--- src/rtl/csr_pkg.sv ---
// csr_pkg: shared widths, FPU flag address, op and FSM encodings for the CSR sequencer
package csr_pkg;
  localparam int CSR_ADDR_W = 12;
  localparam int CSR_DATA_W = 32;
  localparam logic [11:0] CSR_FFLAGS_ADDR = 12'h001;
  typedef enum logic [1:0] {OP_RW = 2'b00, OP_RS = 2'b01, OP_RC = 2'b10, OP_RD = 2'b11} csr_op_e;
  typedef enum logic [1:0] {S_IDLE, S_READ, S_WRITE, S_RESP} csr_state_e;
endpackage

--- src/rtl/csr_rr_arbiter.sv ---
// csr_rr_arbiter: 2-way round-robin between core (bit 0) and FPU (bit 1)
module csr_rr_arbiter (
  input  logic       CLK,
  input  logic       RESET,
  input  logic       en,
  input  logic [1:0] req,
  output logic [1:0] gnt
);
  logic last_q, last_d;
  // last_q=1 means the FPU was granted last, so the core wins the next tie
  always_comb begin
    gnt = !en ? 2'b00 : (&req) ? (last_q ? 2'b01 : 2'b10) : req;
    last_d = |gnt ? gnt[1] : last_q;
  end
  always_ff @(posedge CLK or negedge RESET)
    if (!RESET) last_q <= 1'b1;
    else last_q <= last_d;
endmodule

--- src/rtl/csr_access_sequencer.sv ---
// csr_access_sequencer: serialises core CSR ops and FPU flag accrual into read-modify-write sequences
module csr_access_sequencer
  import csr_pkg::*;
#(
  parameter int ADDR_W = CSR_ADDR_W,
  parameter int DATA_W = CSR_DATA_W,
  parameter logic [ADDR_W-1:0] FFLAGS_ADDR = ADDR_W'(CSR_FFLAGS_ADDR)
) (
  input  logic              CLK,
  input  logic              RESET,
  input  logic              core_req_valid,
  output logic              core_req_ready,
  input  logic [1:0]        core_req_op,
  input  logic [ADDR_W-1:0] core_req_addr,
  input  logic [DATA_W-1:0] core_req_wdata,
  output logic              core_resp_valid,
  input  logic              core_resp_ready,
  output logic [DATA_W-1:0] core_resp_rdata,
  output logic              core_resp_err,
  input  logic              fpu_acc_valid,
  output logic              fpu_acc_ready,
  input  logic [4:0]        fpu_acc_flags,
  output logic              csr_read_enable,
  output logic [ADDR_W-1:0] csr_read_select,
  input  logic [DATA_W-1:0] csr_read_data,
  output logic              csr_write_enable,
  output logic [ADDR_W-1:0] csr_write_select,
  output logic [DATA_W-1:0] csr_write_data
);
  csr_state_e state_q, state_d;
  csr_op_e op_q, op_d;
  logic fpu_q, fpu_d, re_q, re_d, we_q, we_d, rv_q, rv_d, err_q, err_d;
  logic [ADDR_W-1:0] addr_q, addr_d;
  logic [DATA_W-1:0] wdata_q, wdata_d, old_q, old_d, wr_q, wr_d, new_val;
  logic [1:0] gnt;
  logic noop, illegal;
  csr_rr_arbiter u_arb (
    .CLK  (CLK),
    .RESET(RESET),
    .en   (state_q == S_IDLE && RESET),
    .req  ({fpu_acc_valid, core_req_valid}),
    .gnt  (gnt)
  );
  assign core_req_ready   = gnt[0];
  assign fpu_acc_ready    = gnt[1];
  assign core_resp_valid  = rv_q;
  assign core_resp_rdata  = old_q;
  assign core_resp_err    = err_q;
  assign csr_read_enable  = re_q;
  assign csr_read_select  = addr_q;
  assign csr_write_enable = we_q;
  assign csr_write_select = addr_q;
  assign csr_write_data   = wr_q;
  // FPU accrual is latched as an RS of the flags onto FFLAGS_ADDR and never faults
  always_comb begin
    noop    = op_q == OP_RD || (op_q != OP_RW && wdata_q == '0);
    illegal = !fpu_q && !noop && addr_q[ADDR_W-1 -: 2] == 2'b11;
    new_val = op_q == OP_RW ? wdata_q : op_q == OP_RS ? (csr_read_data | wdata_q) : (csr_read_data & ~wdata_q);
    state_d = state_q;
    op_d    = op_q;
    fpu_d   = fpu_q;
    addr_d  = addr_q;
    wdata_d = wdata_q;
    old_d   = old_q;
    wr_d    = wr_q;
    err_d   = err_q;
    re_d    = 1'b0;
    we_d    = 1'b0;
    if (state_q == S_IDLE && |gnt) begin
      state_d = S_READ;
      fpu_d   = gnt[1];
      op_d    = gnt[1] ? OP_RS : csr_op_e'(core_req_op);
      addr_d  = gnt[1] ? FFLAGS_ADDR : core_req_addr;
      wdata_d = gnt[1] ? DATA_W'(fpu_acc_flags) : core_req_wdata;
      err_d   = 1'b0;
      re_d    = 1'b1;
    end
    if (state_q == S_READ) begin
      state_d = S_WRITE;
      old_d   = csr_read_data;
      wr_d    = new_val;
      we_d    = !noop && !illegal;
      err_d   = illegal;
    end
    if (state_q == S_WRITE) state_d = fpu_q ? S_IDLE : S_RESP;
    if (state_q == S_RESP && core_resp_ready) state_d = S_IDLE;
    rv_d = state_d == S_RESP;
  end
  always_ff @(posedge CLK or negedge RESET) begin
    if (!RESET) begin
      state_q <= S_IDLE;
      op_q    <= OP_RW;
      fpu_q   <= 1'b0;
      addr_q  <= '0;
      wdata_q <= '0;
      old_q   <= '0;
      wr_q    <= '0;
      re_q    <= 1'b0;
      we_q    <= 1'b0;
      rv_q    <= 1'b0;
      err_q   <= 1'b0;
    end else begin
      state_q <= state_d;
      op_q    <= op_d;
      fpu_q   <= fpu_d;
      addr_q  <= addr_d;
      wdata_q <= wdata_d;
      old_q   <= old_d;
      wr_q    <= wr_d;
      re_q    <= re_d;
      we_q    <= we_d;
      rv_q    <= rv_d;
      err_q   <= err_d;
    end
  end
endmodule

--- config.mk ---
export PLATFORM = asap7
export DESIGN_NAME = csr_access_sequencer
export DESIGN_NICKNAME = d
export VERILOG_FILES = /design/src/rtl/csr_pkg.sv /design/src/rtl/csr_rr_arbiter.sv /design/src/rtl/csr_access_sequencer.sv
export SDC_FILE = /design/constraint.sdc
export NUM_CORES = 1
export LEC_CHECK = 0
export BUFFER_PORTS_ARGS = -buffer_cell BUFx2_ASAP7_75t_R
export CAP_MARGIN = 25
export CORE_MARGIN = 1
export CORE_UTILIZATION = 39
export CORNER = TC
export DETAILED_ROUTE_END_ITERATION = 7
export GPL_TIMING_DRIVEN = 0
export PLACE_DENSITY = 0.7
export REMOVE_ABC_BUFFERS = 1
export SKIP_LAST_GASP = 1
export SLEW_MARGIN = 40
export SYNTH_ARGS = -nofsm -noshare
export SYNTH_HDL_FRONTEND = slang
export SYNTH_SLANG_ARGS = --single-unit
--- constraint.sdc ---
# times in ps, capacitances in fF
create_clock -name CLK -period 280 [get_ports CLK]
set_input_delay 14 -clock CLK [delete_from_list [all_inputs] [get_ports CLK]]
set_output_delay 14 -clock CLK [all_outputs]
set_load 10 [all_outputs]
### Word-level counts from Yosys, hierarchy flattened

Index checks and enable logic that the tools add are counted.
W data, S select, Z words.

* bits of input ports: 88
* memories kept: 0
* logic and storage cells: 57
* bits in read-only memories: 0
* bits in writable memories: 0
* bits in latches: 0
* register bits: 118

* eq/ne operators: 7
* bitwise logic cells: 3
* shift operators: 0
* $lt $le $gt $ge: 0
* multipliers: 0
* add/sub/neg operators: 0
* muxes and demuxes: 17
* div/mod/pow operators: 0
* reduce and logical (&&, ||, !) cells: 18

Operators with widths (number)
* $mux W32: 3
* $and A32 B32 Y32: 1
* $logic_not A32 Y1: 1
* $not A32 Y32: 1
* $or A32 B32 Y32: 1
* $mux W2: 9
* $mux W12: 1
* $eq A2 B2 Y1 const B: 5
* $logic_and A1 B1 Y1: 7
* $eq A2 B1 Y1 const B: 2
* $logic_not A2 Y1: 2
* $mux W1: 4
* $reduce_bool A2 Y1: 2
* $logic_not A1 Y1: 3
* $reduce_and A2 Y1: 1
* $reduce_or A2 Y1: 1
* $logic_or A1 B1 Y1: 1

### Depth between registers and ports, before layout

Gate-level depths: netlist of run 1.

* depth after elaboration: 10
* gate-level depth with buffers: 7
* depth with buffers taken out: 6

### By module

From an unflattened synthesis of run 1, not the netlist that was laid out.

* cells, all modules: 554
* area, all modules: 81.663 um2

By module, submodules not included
* csr_access_sequencer: area an instance 80.598 um2, cells an instance 545, sequential area each 44.352 um2, instances 1
* csr_rr_arbiter: area an instance 1.064 um2, cells an instance 9, sequential area each 0.379 um2, instances 1

### Worst setup path before layout of run 1

No wires, ideal clock.

* path kind: reg-to-reg
* start: register state_q[0]
* end: register addr_q[11], in the netlist csr_read_select[11]
* clock period less this slack: 256.3 ps
* slack: 23.7 ps
* setup time: 20.8 ps
* stages on the path, launching flop included: 6
* arrival time: 235.5 ps
* cells stage by stage: DFFASRHQNx1 > AND3x1 > NAND3x1 > INVx1 > BUFx2 > AO22x2

* cells in the longest elaborated chain, start to end: 5
* elaborated cells between the ends (all ways): 6

RTL lines
* from (decl): line csr_access_sequencer.sv:30 `csr_state_e state_q, state_d;`
* from (signal assigned): line csr_access_sequencer.sv:103 `state_q <= state_d;`
* $logic_not A2 Y1: line csr_access_sequencer.sv:40 `.en (state_q == S_IDLE && RESET),`
* $logic_and A1 B1 Y1: line csr_access_sequencer.sv:40
* $mux W2: line csr_rr_arbiter.sv:12 `gnt = !en ? 2'b00 : (&req) ? (last_q ? 2'b01 : 2'b10) : req;`
* net core_req_ready: line csr_access_sequencer.sv:12 `output logic core_req_ready,`
* $reduce_or A2 Y1: line csr_access_sequencer.sv:69 `if (state_q == S_IDLE && |gnt) begin`
* $logic_and A1 B1 Y1: line csr_access_sequencer.sv:69
* to (signal assigned): line csr_access_sequencer.sv:106 `addr_q <= addr_d;`
* to (decl): line csr_access_sequencer.sv:33 `logic [ADDR_W-1:0] addr_q, addr_d;`

The timed path passes the listed nets, and every way through them passes these cells.
A chain may end at the register's enable or synchronous reset.

### Final worst setup path of run 1

* start: register state_q[0]
* end: register err_q, in the netlist core_resp_err

* cells in the longest elaborated chain, start to end: 6
* elaborated cells between the ends (all ways): 8

RTL lines
* $logic_not A2 Y1: line csr_access_sequencer.sv:40, csr_access_sequencer.sv:69
* $logic_and A1 B1 Y1: line csr_access_sequencer.sv:40
* $mux W2: line csr_rr_arbiter.sv:12
* $reduce_or A2 Y1: line csr_access_sequencer.sv:69
* $logic_and A1 B1 Y1: line csr_access_sequencer.sv:69
* $reduce_bool A2 Y1 (no source line)
* to (signal assigned): line csr_access_sequencer.sv:113 `err_q <= err_d;`
* to (decl): line csr_access_sequencer.sv:32 `logic fpu_q, fpu_d, re_q, re_d, we_q, we_d, rv_q, rv_d, err_q, err_d;`

Several ways; a longest one is shown, not always the timed one.

==> flow_metrics.py, run 1 <==
metrics = {
    "cts": {
        "htreeDepth": 4,
        "cts_buffers": 17,
        "clk_pin_slew_ps": 14,
        "cts_root_buffer": "BUFx4",
        "tritoncts": "done",
        "clk_path_buf_depth": 2,
        "clock-sinks": 118,
        "clk_latency_ps": 85,
    },
    "drt": {
        "wl_um": 2440,
        "drtPass1Iterations": 5,
        "vias": 7770,
        "drtIter0Drc": 190,
        "routedWlPerCell_um": 1.95,
        "routed_via_density": 6.19,
        "final_antenna_net_count": 0,
        "drc_errors": 0,
    },
    "outcome": {
        "violations": "negative setup slack",
        "status": "finished with violations",
    },
    "die": {
        "die_h_um": 16.5,
        "die_width_um": 16.5,
        "dieArea_um2": 273,
        "start_util": 0.397,
        "core-area_um2": 207,
        "rows": 53,
        "io_pins": 182,
    },
    "worst_setup_path": {
        "max_stage_delay_ps": 59,
        "cp.depth": 8,
        "timing.critical_path.buf_inv": 4,
        "cp_top_family": "buffers and inverters",
        "endpoint": "core_resp_err$_DFFE_PN0P_",
        "endpoint_kind": "flop",
        "path_cells": "BUFx6f > AND3x4 > NAND3x2 > BUFx12f > BUFx6f > BUFx12f > AND2x6 > AO32x1",
        "start_kind": "flop",
        "crit_required_ps": 341,
        "rr_worst_depth": 8,
        "critPathMaxFanout": 11,
        "ff2ff_setup_slack_ps": -12,
        "slowest_stage": "DFFASRHQNx1",
        "r2r_start": "state_q[0]$_DFF_PN0_",
        "rr_endpoint": "core_resp_err$_DFFE_PN0P_",
        "crit_arrival_ps": 353,
        "criticalPathCategory": "flop to flop",
        "worstSetupStartpoint": "state_q[0]$_DFF_PN0_",
    },
    "sta": {
        "min_period_over_period": 1.04,
        "setup_viol": 27,
        "max_freq_mhz": 3430,
        "finalMaxSlewViolations": 0,
        "slew_headroom": 0.474,
        "skew_ps": 7.53,
        "setup_ws_ps": -12.0,
        "rsz0062_at_grt": "true",
        "timing.hold.ws_ps": 1.84,
        "finalCriticalPeriod_ps": 292,
        "hold_viol_final": 0,
        "tightest_slew_ps": 168,
    },
    "pwr": {
        "power_mw": 3.72,
        "peakVddDrop_uv": 8550,
        "p_comb_frac": 0.579,
        "p_sw_mw": 1.72,
        "swShare": 0.463,
        "leakage_nw": 102,
        "p_per_area_nw_per_um2": 28200,
        "clockPowerShare": 0.147,
        "intPower_mw": 2.00,
        "p_seq_frac": 0.275,
    },
    "global_route": {
        "grt_pass1_wl_um": 3490,
        "m3_usage": 0.213,
        "grt_usage": 0.103,
        "grt-busiest-layer": "M2",
        "grt_overflow": 0,
        "grt_pass1_vias": 7000,
        "grt_max_degree": 45,
        "grt.m2_usage": 0.218,
        "m4_usage": 0.0444,
    },
    "yosys": {
        "ys_seq_area_frac": 0.544,
        "synth_seq_cells": 118,
        "netlist_instances": 558,
        "synth_area_leaders": "DFFASRHQNx1 (54%), INVx1 (6.4%), OA211x2 (6.2%), AND3x1 (5.5%), BUFx2 (3.5%)",
        "syn_area_um2": 82.2,
        "synth_top_cell_area_share": 0.544,
        "synthDistinctLibCells": 27,
        "syn_area_per_cell_um2": 0.147,
        "ys_warn_count": 1,
        "yosys.area.top_type": "DFFASRHQNx1",
    },
    "cells_and_area": {
        "layout-drive-gt1-share": 0.543,
        "n_fill_cell": 986,
        "antenna_cells": 0,
        "layout_common_cells": "BUFx2 (441), INVx1 (118), DFFASRHQNx1 (118), TIEHIx1 (118), AND3x1 (51)",
        "layout_commonest_cell": "BUFx2",
        "area_growth_pct": 60.7,
        "stdcell_count": 1255,
        "fin_util": 0.638,
        "nets": 1226,
    },
    "min_path": {
        "worstHoldStart": "csr_read_data[4]",
        "hp-class": "primary input to flop",
    },
    "placement": {
        "portBuffers": 181,
        "dpl.cell_count": 937,
        "gp_congestion": 0.538,
        "place_ws_ps": -154,
        "hpwl_um": 1430,
    },
    "job": {
        "cap_violations": 0,
    },
}
## worst reg2reg max path, delay by kind of cell (launching register included)
family / cells / stage delay (ps)
AOI/OAI and AO/OA: 1 / 31
buffers and inverters: 4 / 100
DFF: 1 / 59
and+or+nand+nor: 3 / 81
## sequential cells by signal, summed over array words and instances, names as in the netlist, 2 cells and up
name	flops
state_q	2
csr_read_select	12
op_q	2
core_resp_rdata	32
wdata_q	32
csr_write_data	32
## layer usage
metal	share of wire	wire (µm)
M7	0	0
M6	0	0
M5	0.036	88
M4	0.12	288
M3	0.51	1260
M2	0.33	808
## cell usage after synthesis
master       instances
AND5x1               3
OA33x2               1
OAI22x1              5
INVx1              121
AO22x2              14
AND2x2              16
AO221x1             14
OR3x1                2
AOI21x1             24
OA21x2              17
BUFx6f               1
AND5x2               1
DFFASRHQNx1        118
OAI21x1              2
NAND2x2              1
BUFx2               40
AO22x1               1
AO21x1              33
NAND3x1              1
AO32x1               1
BUFx3                7
AND3x1              52
AND4x1               6
INVx2                1
NAND2x1             31
TIEHIx1              1
OA211x2             44
## power groups by stage
stage	Clock [mW]	Sequential, mW	Combinational (mW)
final	0.547	1.02	2.15
after global placement	0	1.06	1.80
after CTS	0.551	1.02	2.12
after global routing	0.568	1.04	2.23
after detailed placement	0	1.04	1.91
after floorplan	0	1.03	1.47
## per-stage QoR
step	instance area (µm²)	setup TNS (ps)
2_1_floorplan	83.6	-24333
3_3_place_gp	99.9	-41289
3_5_place_dp	104	-8744
4_1_cts	127	-153
5_1_grt	132	-560
6_report	132	-154
## worst min-delay path by stage
stage	to	cells past startpoint	slack, ps
global route	wdata_q[12]$_DFFE_PN0P_	5	0.2
CTS	wdata_q[2]$_DFFE_PN0P_	3	-47
finish	csr_write_data[4]$_DFFE_PN0P_	6	2
detailed placement	csr_read_select[7]$_DFFE_PN0P_	1	16
global placement	wdata_q[10]$_DFFE_PN0P_	2	39
floorplan	u_arb.last_q$_DFFE_PN1P_	0	-13
## cell type report
class / count / area [µm²] / share of cell area
inverter: 122 / 5.55 / 0.0421
clock buffer: 24 / 4.55 / 0.0345
clock inverter: 6 / 0.481 / 0.00364
tie: 118 / 5.16 / 0.0391
timing repair buffer: 488 / 39.0 / 0.295
multi-input combinational: 272 / 29.4 / 0.222
tap: 106 / 3.09 / 0.0234
sequential: 118 / 44.7 / 0.339
timing repair inverter: 1 / 0.0875 / 0.000663
## logic make-up (layout without fill, tap and decap cells)
kind of cell / count (synthesis) / in the layout / synth area share
buf+inv: 170 / 641 / 0.110
compound gates: 156 / 156 / 0.219
flops: 118 / 118 / 0.544
simple gates: 113 / 116 / 0.126
other cells: 1 / 118 / 0.000532
## repair_timing
item,in CTS,in global routing
pin swaps,5,0
hold buffers,199,62
gates resized for setup,38,5
hold endpoints to repair,233,38
setup endpoints to repair,111,57
setup buffers,21,3
gates cloned,5,2
Power figures use the tool's default switching activity.
==> inputs of run 2 (changes only) <==
--- a/config.mk
+++ b/config.mk
@@ -7,6 +7,7 @@
 export LEC_CHECK = 0
 export BUFFER_PORTS_ARGS = -buffer_cell BUFx2_ASAP7_75t_R
 export CAP_MARGIN = 25
+export CORE_ASPECT_RATIO = 1.2
 export CORE_MARGIN = 1
 export CORE_UTILIZATION = 39
 export CORNER = TC
==> flow_metrics.py, run 2 (same netlist as run 1, synthesis figures left out) <==
metrics = {
    "drt": {
        "routedWlPerCell_um": 1.98,
        "routed_via_density": 6.19,
        "final_antenna_net_count": 0,
        "drtPass1Iterations": 4,
        "wl_um": 2490,
        "drtIter0Drc": 232,
        "wl_m3_um": 1360,
        "wirelength_m2_um": 762,
        "wl_m4_um": 267,
        "vias": 7788,
        "drc_errors": 0,
    },
    "cells_and_area": {
        "stdcell_count": 1258,
        "nets": 1220,
        "area_growth_pct": 60.5,
        "fin_util": 0.639,
        "layout-drive-gt1-share": 0.540,
        "antenna_cells": 0,
        "layout_common_cells": "BUFx2 (437), INVx1 (118), DFFASRHQNx1 (118), TIEHIx1 (118), AND3x1 (51)",
        "layout_commonest_cell": "BUFx2",
    },
    "min_path": {
        "hold_end": "csr_write_data[0]$_DFFE_PN0P_",
        "worstHoldStart": "csr_read_data[0]",
        "hp-class": "primary input to flop",
        "hold_path_depth": 6,
    },
    "sta": {
        "tightest_slew_ps": 159,
        "setup_viol": 18,
        "setup-tns-final_ps": -89.0,
        "max_freq_mhz": 3410,
        "rsz0062_at_grt": "true",
        "min_period_over_period": 1.05,
        "setup_ws_ps": -13.1,
        "skew_ps": 5.04,
        "slew_headroom": 0.502,
        "finalMaxSlewViolations": 0,
        "hold_viol_final": 0,
        "finalCriticalPeriod_ps": 293,
    },
    "cts": {
        "cts_buffers": 17,
        "htreeDepth": 4,
        "cts_root_buffer": "BUFx4",
        "clock-sinks": 118,
        "clk_latency_ps": 83,
        "clk_path_buf_depth": 2,
        "tritoncts": "done",
        "clk_pin_slew_ps": 14,
    },
    "worst_setup_path": {
        "criticalPathCategory": "flop to flop",
        "rr_worst_depth": 9,
        "crit_arrival_ps": 367,
        "critPathMaxFanout": 10,
        "start_kind": "flop",
        "rr_endpoint": "wdata_q[27]$_DFFE_PN0P_",
        "crit_required_ps": 354,
        "ff2ff_setup_slack_ps": -13,
        "endpoint_kind": "flop",
        "r2r_start": "state_q[1]$_DFF_PN0_",
        "worstSetupStartpoint": "state_q[1]$_DFF_PN0_",
    },
    "placement": {
        "dpl.cell_count": 948,
        "portBuffers": 181,
        "gp_congestion": 0.539,
        "hpwl_um": 1450,
        "place_ws_ps": -105,
    },
    "pwr": {
        "power_mw": 3.74,
        "peakVddDrop_uv": 12200,
        "leakage_nw": 100,
        "p_per_area_nw_per_um2": 28300,
    },
    "outcome": {
        "violations": "negative setup slack",
        "status": "finished with violations",
    },
    "global_route": {
        "grt.m2_usage": 0.217,
        "m4_usage": 0.0347,
        "grt_usage": 0.105,
        "m3_usage": 0.230,
        "grt-busiest-layer": "M3",
        "grt_max_degree": 47,
        "grt_pass1_vias": 7253,
        "grt_overflow": 0,
        "grt_pass1_wl_um": 3620,
    },
    "die": {
        "start_util": 0.398,
        "rows": 58,
        "dieArea_um2": 273,
        "die_width_um": 15.3,
        "io_pins": 182,
        "core-area_um2": 206,
        "die_h_um": 17.9,
    },
    "job": {
        "cap_violations": 0,
    },
}
-- run 2: layer usage --
layer,share of wire,vias to the layer above
M4,0.11,131
M6,0,2
M2,0.31,4187
M7,0.0016,-
M5,0.040,2
M1,-,2874
M3,0.54,592
-- run 2: worst max-delay path, stage by stage (launching register included) --
cell,delay [ps]
DFFASRHQNx1,65
BUFx6f,26
AND3x4,32
NAND3x2,17
BUFx3,28
BUFx6f,23
BUFx12f,20
BUFx12f,20
NAND2x1,9
OA211x2,38
-- run 2: cell type report --
class,instances,area [µm²]
Clock buffer,25,4.91
Clock inverter,4,0.365
Fill cell,974,74.4
Inverter,122,5.53
Multi-Input combinational cell,271,29.2
Sequential cell,118,44.7
Tap cell,116,3.38
Tie cell,118,5.16
Timing Repair Buffer,482,38.4
Timing Repair inverter,2,0.146
-- run 2: worst max path at each step --
| stage | to | cells past startpoint |
|---|---|---|
| 2_1_floorplan | csr_read_select[0]$_DFFE_PN0P_ | 5 |
| 3_3_place_gp | csr_read_select[0]$_DFFE_PN0P_ | 6 |
| 3_5_place_dp | wdata_q[27]$_DFFE_PN0P_ | 10 |
| 4_1_cts | core_req_ready | 6 |
| 5_1_grt | core_req_ready | 6 |
| 6_report | wdata_q[27]$_DFFE_PN0P_ | 9 |
-- run 2: per-stage QoR --
stage               hold slack [ps]  area, µm²
floorplan                     -12.7       83.6
global route                  0.253        132
CTS                           -45.6        127
detailed placement             14.3        104
finish                         2.84        132
global placement               39.8        100
-- run 2: power by group --
group / internal (mW) / total, mW / switching [mW]
combinational: 0.788 / 2.15 / 1.36
clock: 0.366 / 0.575 / 0.210
sequential: 0.854 / 1.02 / 0.161
-- run 2: what timing repair did --
item / 4_1_cts / 5_1_grt
resized for setup: 39 / 3
setup endpoints to repair: 109 / 24
gates cloned: 4 / 0
hold buffers: 200 / 60
setup buffers: 19 / 2
hold endpoints to repair: 187 / 48
pin swaps: 2 / 0
==> inputs of run 3 (changes only) <==
--- a/config.mk
+++ b/config.mk
@@ -13,6 +13,7 @@
 export CORNER = TC
 export DETAILED_ROUTE_END_ITERATION = 7
 export GPL_TIMING_DRIVEN = 0
+export MAX_ROUTING_LAYER = M5
 export PLACE_DENSITY = 0.7
 export REMOVE_ABC_BUFFERS = 1
 export SKIP_LAST_GASP = 1
==> flow_metrics.py, run 3 (same netlist as run 1, synthesis figures left out) <==
metrics = {
    "drt": {
        "drtPass1Iterations": 4,
        "vias": 7802,
        "drtIter0Drc": 223,
        "routedWlPerCell_um": 1.97,
        "final_antenna_net_count": 0,
        "wl_um": 2490,
        "drc_errors": 0,
        "routed_via_density": 6.20,
    },
    "sta": {
        "setup_viol": 10,
        "tightest_slew_ps": 164,
        "finalMaxSlewViolations": 0,
        "skew_ps": 5.02,
        "setup-tns-final_ps": -60.7,
        "min_period_over_period": 1.04,
        "setup_ws_ps": -10.9,
        "hold_viol_final": 0,
        "finalCriticalPeriod_ps": 291,
        "slew_headroom": 0.489,
        "rsz0062_at_grt": "true",
        "max_freq_mhz": 3440,
    },
    "global_route": {
        "grt_pass1_vias": 7241,
        "grt_usage": 0.138,
        "grt_overflow": 0,
        "grt_pass1_wl_um": 3630,
        "grt_max_degree": 47,
    },
    "pwr": {
        "peakVddDrop_uv": 12500,
        "p_per_area_nw_per_um2": 28300,
        "leakage_nw": 100,
    },
    "worst_setup_path": {
        "crit_required_ps": 355,
        "start_kind": "flop",
        "endpoint_kind": "flop",
        "criticalPathCategory": "flop to flop",
        "critPathMaxFanout": 10,
        "crit_arrival_ps": 365,
    },
    "cells_and_area": {
        "layout_common_cells": "BUFx2 (438), INVx1 (118), DFFASRHQNx1 (118), TIEHIx1 (118), AND3x1 (51)",
        "layout_commonest_cell": "BUFx2",
        "area_growth_pct": 60.4,
        "n_fill_cell": 958,
        "fin_util": 0.639,
        "nets": 1221,
        "antenna_cells": 0,
        "layout-drive-gt1-share": 0.541,
    },
    "die": {
        "core-area_um2": 206,
        "start_util": 0.398,
        "io_pins": 182,
        "die_width_um": 15.3,
        "rows": 58,
        "die_h_um": 17.9,
        "dieArea_um2": 273,
    },
    "cts": {
        "cts_buffers": 17,
        "clk_pin_slew_ps": 14,
        "cts_root_buffer": "BUFx4",
        "tritoncts": "done",
        "clk_path_buf_depth": 2,
        "clock-sinks": 118,
        "clk_latency_ps": 83,
        "htreeDepth": 4,
    },
    "placement": {
        "portBuffers": 181,
        "gp_congestion": 0.582,
        "hpwl_um": 1450,
    },
    "outcome": {
        "violations": "negative setup slack",
        "status": "finished with violations",
    },
    "min_path": {
        "hp-class": "primary input to flop",
    },
    "job": {
        "cap_violations": 0,
    },
}
run 3: cell count changes in the layout (fill, tap and decap cells not counted), sizes merged:
cell  before  now
BUF      507  508
run 3: cell type report:
class                   instances  area (µm²)  share of cell area
clock inverters                 4       0.365             0.00276
tie cells                     118        5.16              0.0391
repair buffers                483        38.4               0.291
well taps                     116        3.38              0.0257
inverters                     122        5.53              0.0419
clock buffers                  25        4.91              0.0373
repair inverters                2       0.146             0.00111
flip-flops and latches        118        44.7               0.339
multi-input cells             271        29.2               0.222
run 3: layer usage:
metal	track usage	vias up	wire, µm
M2	0.220	4191	787
M1	-	2876	-
M5	0.0348	0	117
M6	-	0	0
M4	0.0328	136	254
M3	0.228	599	1330
M7	-	-	0
run 3: what timing repair did:
action,in CTS,in global routing
hold buffers,200,61
setup endpoints to repair,109,24
resized for setup,39,2
gates cloned,4,0
setup buffers,19,2
hold endpoints to repair,187,45
pin swaps,2,0
run 3: critical path, cell delays in order, from the launching register on:
cell         delay, ps
DFFASRHQNx1         65
BUFx6f              26
AND3x4              32
NAND3x2             15
BUFx3               27
BUFx6f              23
BUFx12f             20
BUFx12f             20
NAND2x1              9
OA211x2             38
run 3: worst paths after layout:
check | start | endpoint | slack [ps] | cells after the start
max reg2reg | state_q[1]$_DFF_PN0_ | wdata_q[27]$_DFFE_PN0P_ | -11 | 9
min reg2reg | csr_write_data[27]$_DFFE_PN0P_ | csr_write_data[27]$_DFFE_PN0P_ | 57 | 1
min in group asynchronous | RESET | csr_write_data[31]$_DFFE_PN0P_ | 11 | 5
max in group asynchronous | RESET | u_arb.last_q$_DFFE_PN1P_ | 151 | 6
min | csr_read_data[0] | csr_write_data[0]$_DFFE_PN0P_ | 3 | 6
max | state_q[1]$_DFF_PN0_ | wdata_q[27]$_DFFE_PN0P_ | -11 | 9
run 3: stage by stage:
stage          power [mW]  worst slack [ps]  hold slack, ps  instances  area [µm²]
2_1_floorplan        2.50              -407           -12.7        627        83.6
3_5_place_dp         2.95              -105            14.4        948         104
5_1_grt              3.84             -17.9         0.00355       1259         132
4_1_cts              3.70             -9.08           -45.6       1196         127
6_report             3.74             -10.9            2.97       1259         132
3_3_place_gp         2.86              -564            39.8        924         100
run 3: where the power goes:
group | internal, mW | switching (mW) | total, mW
combinational | 0.787 | 1.36 | 2.14
clock | 0.366 | 0.211 | 0.577
sequential | 0.854 | 0.162 | 1.02
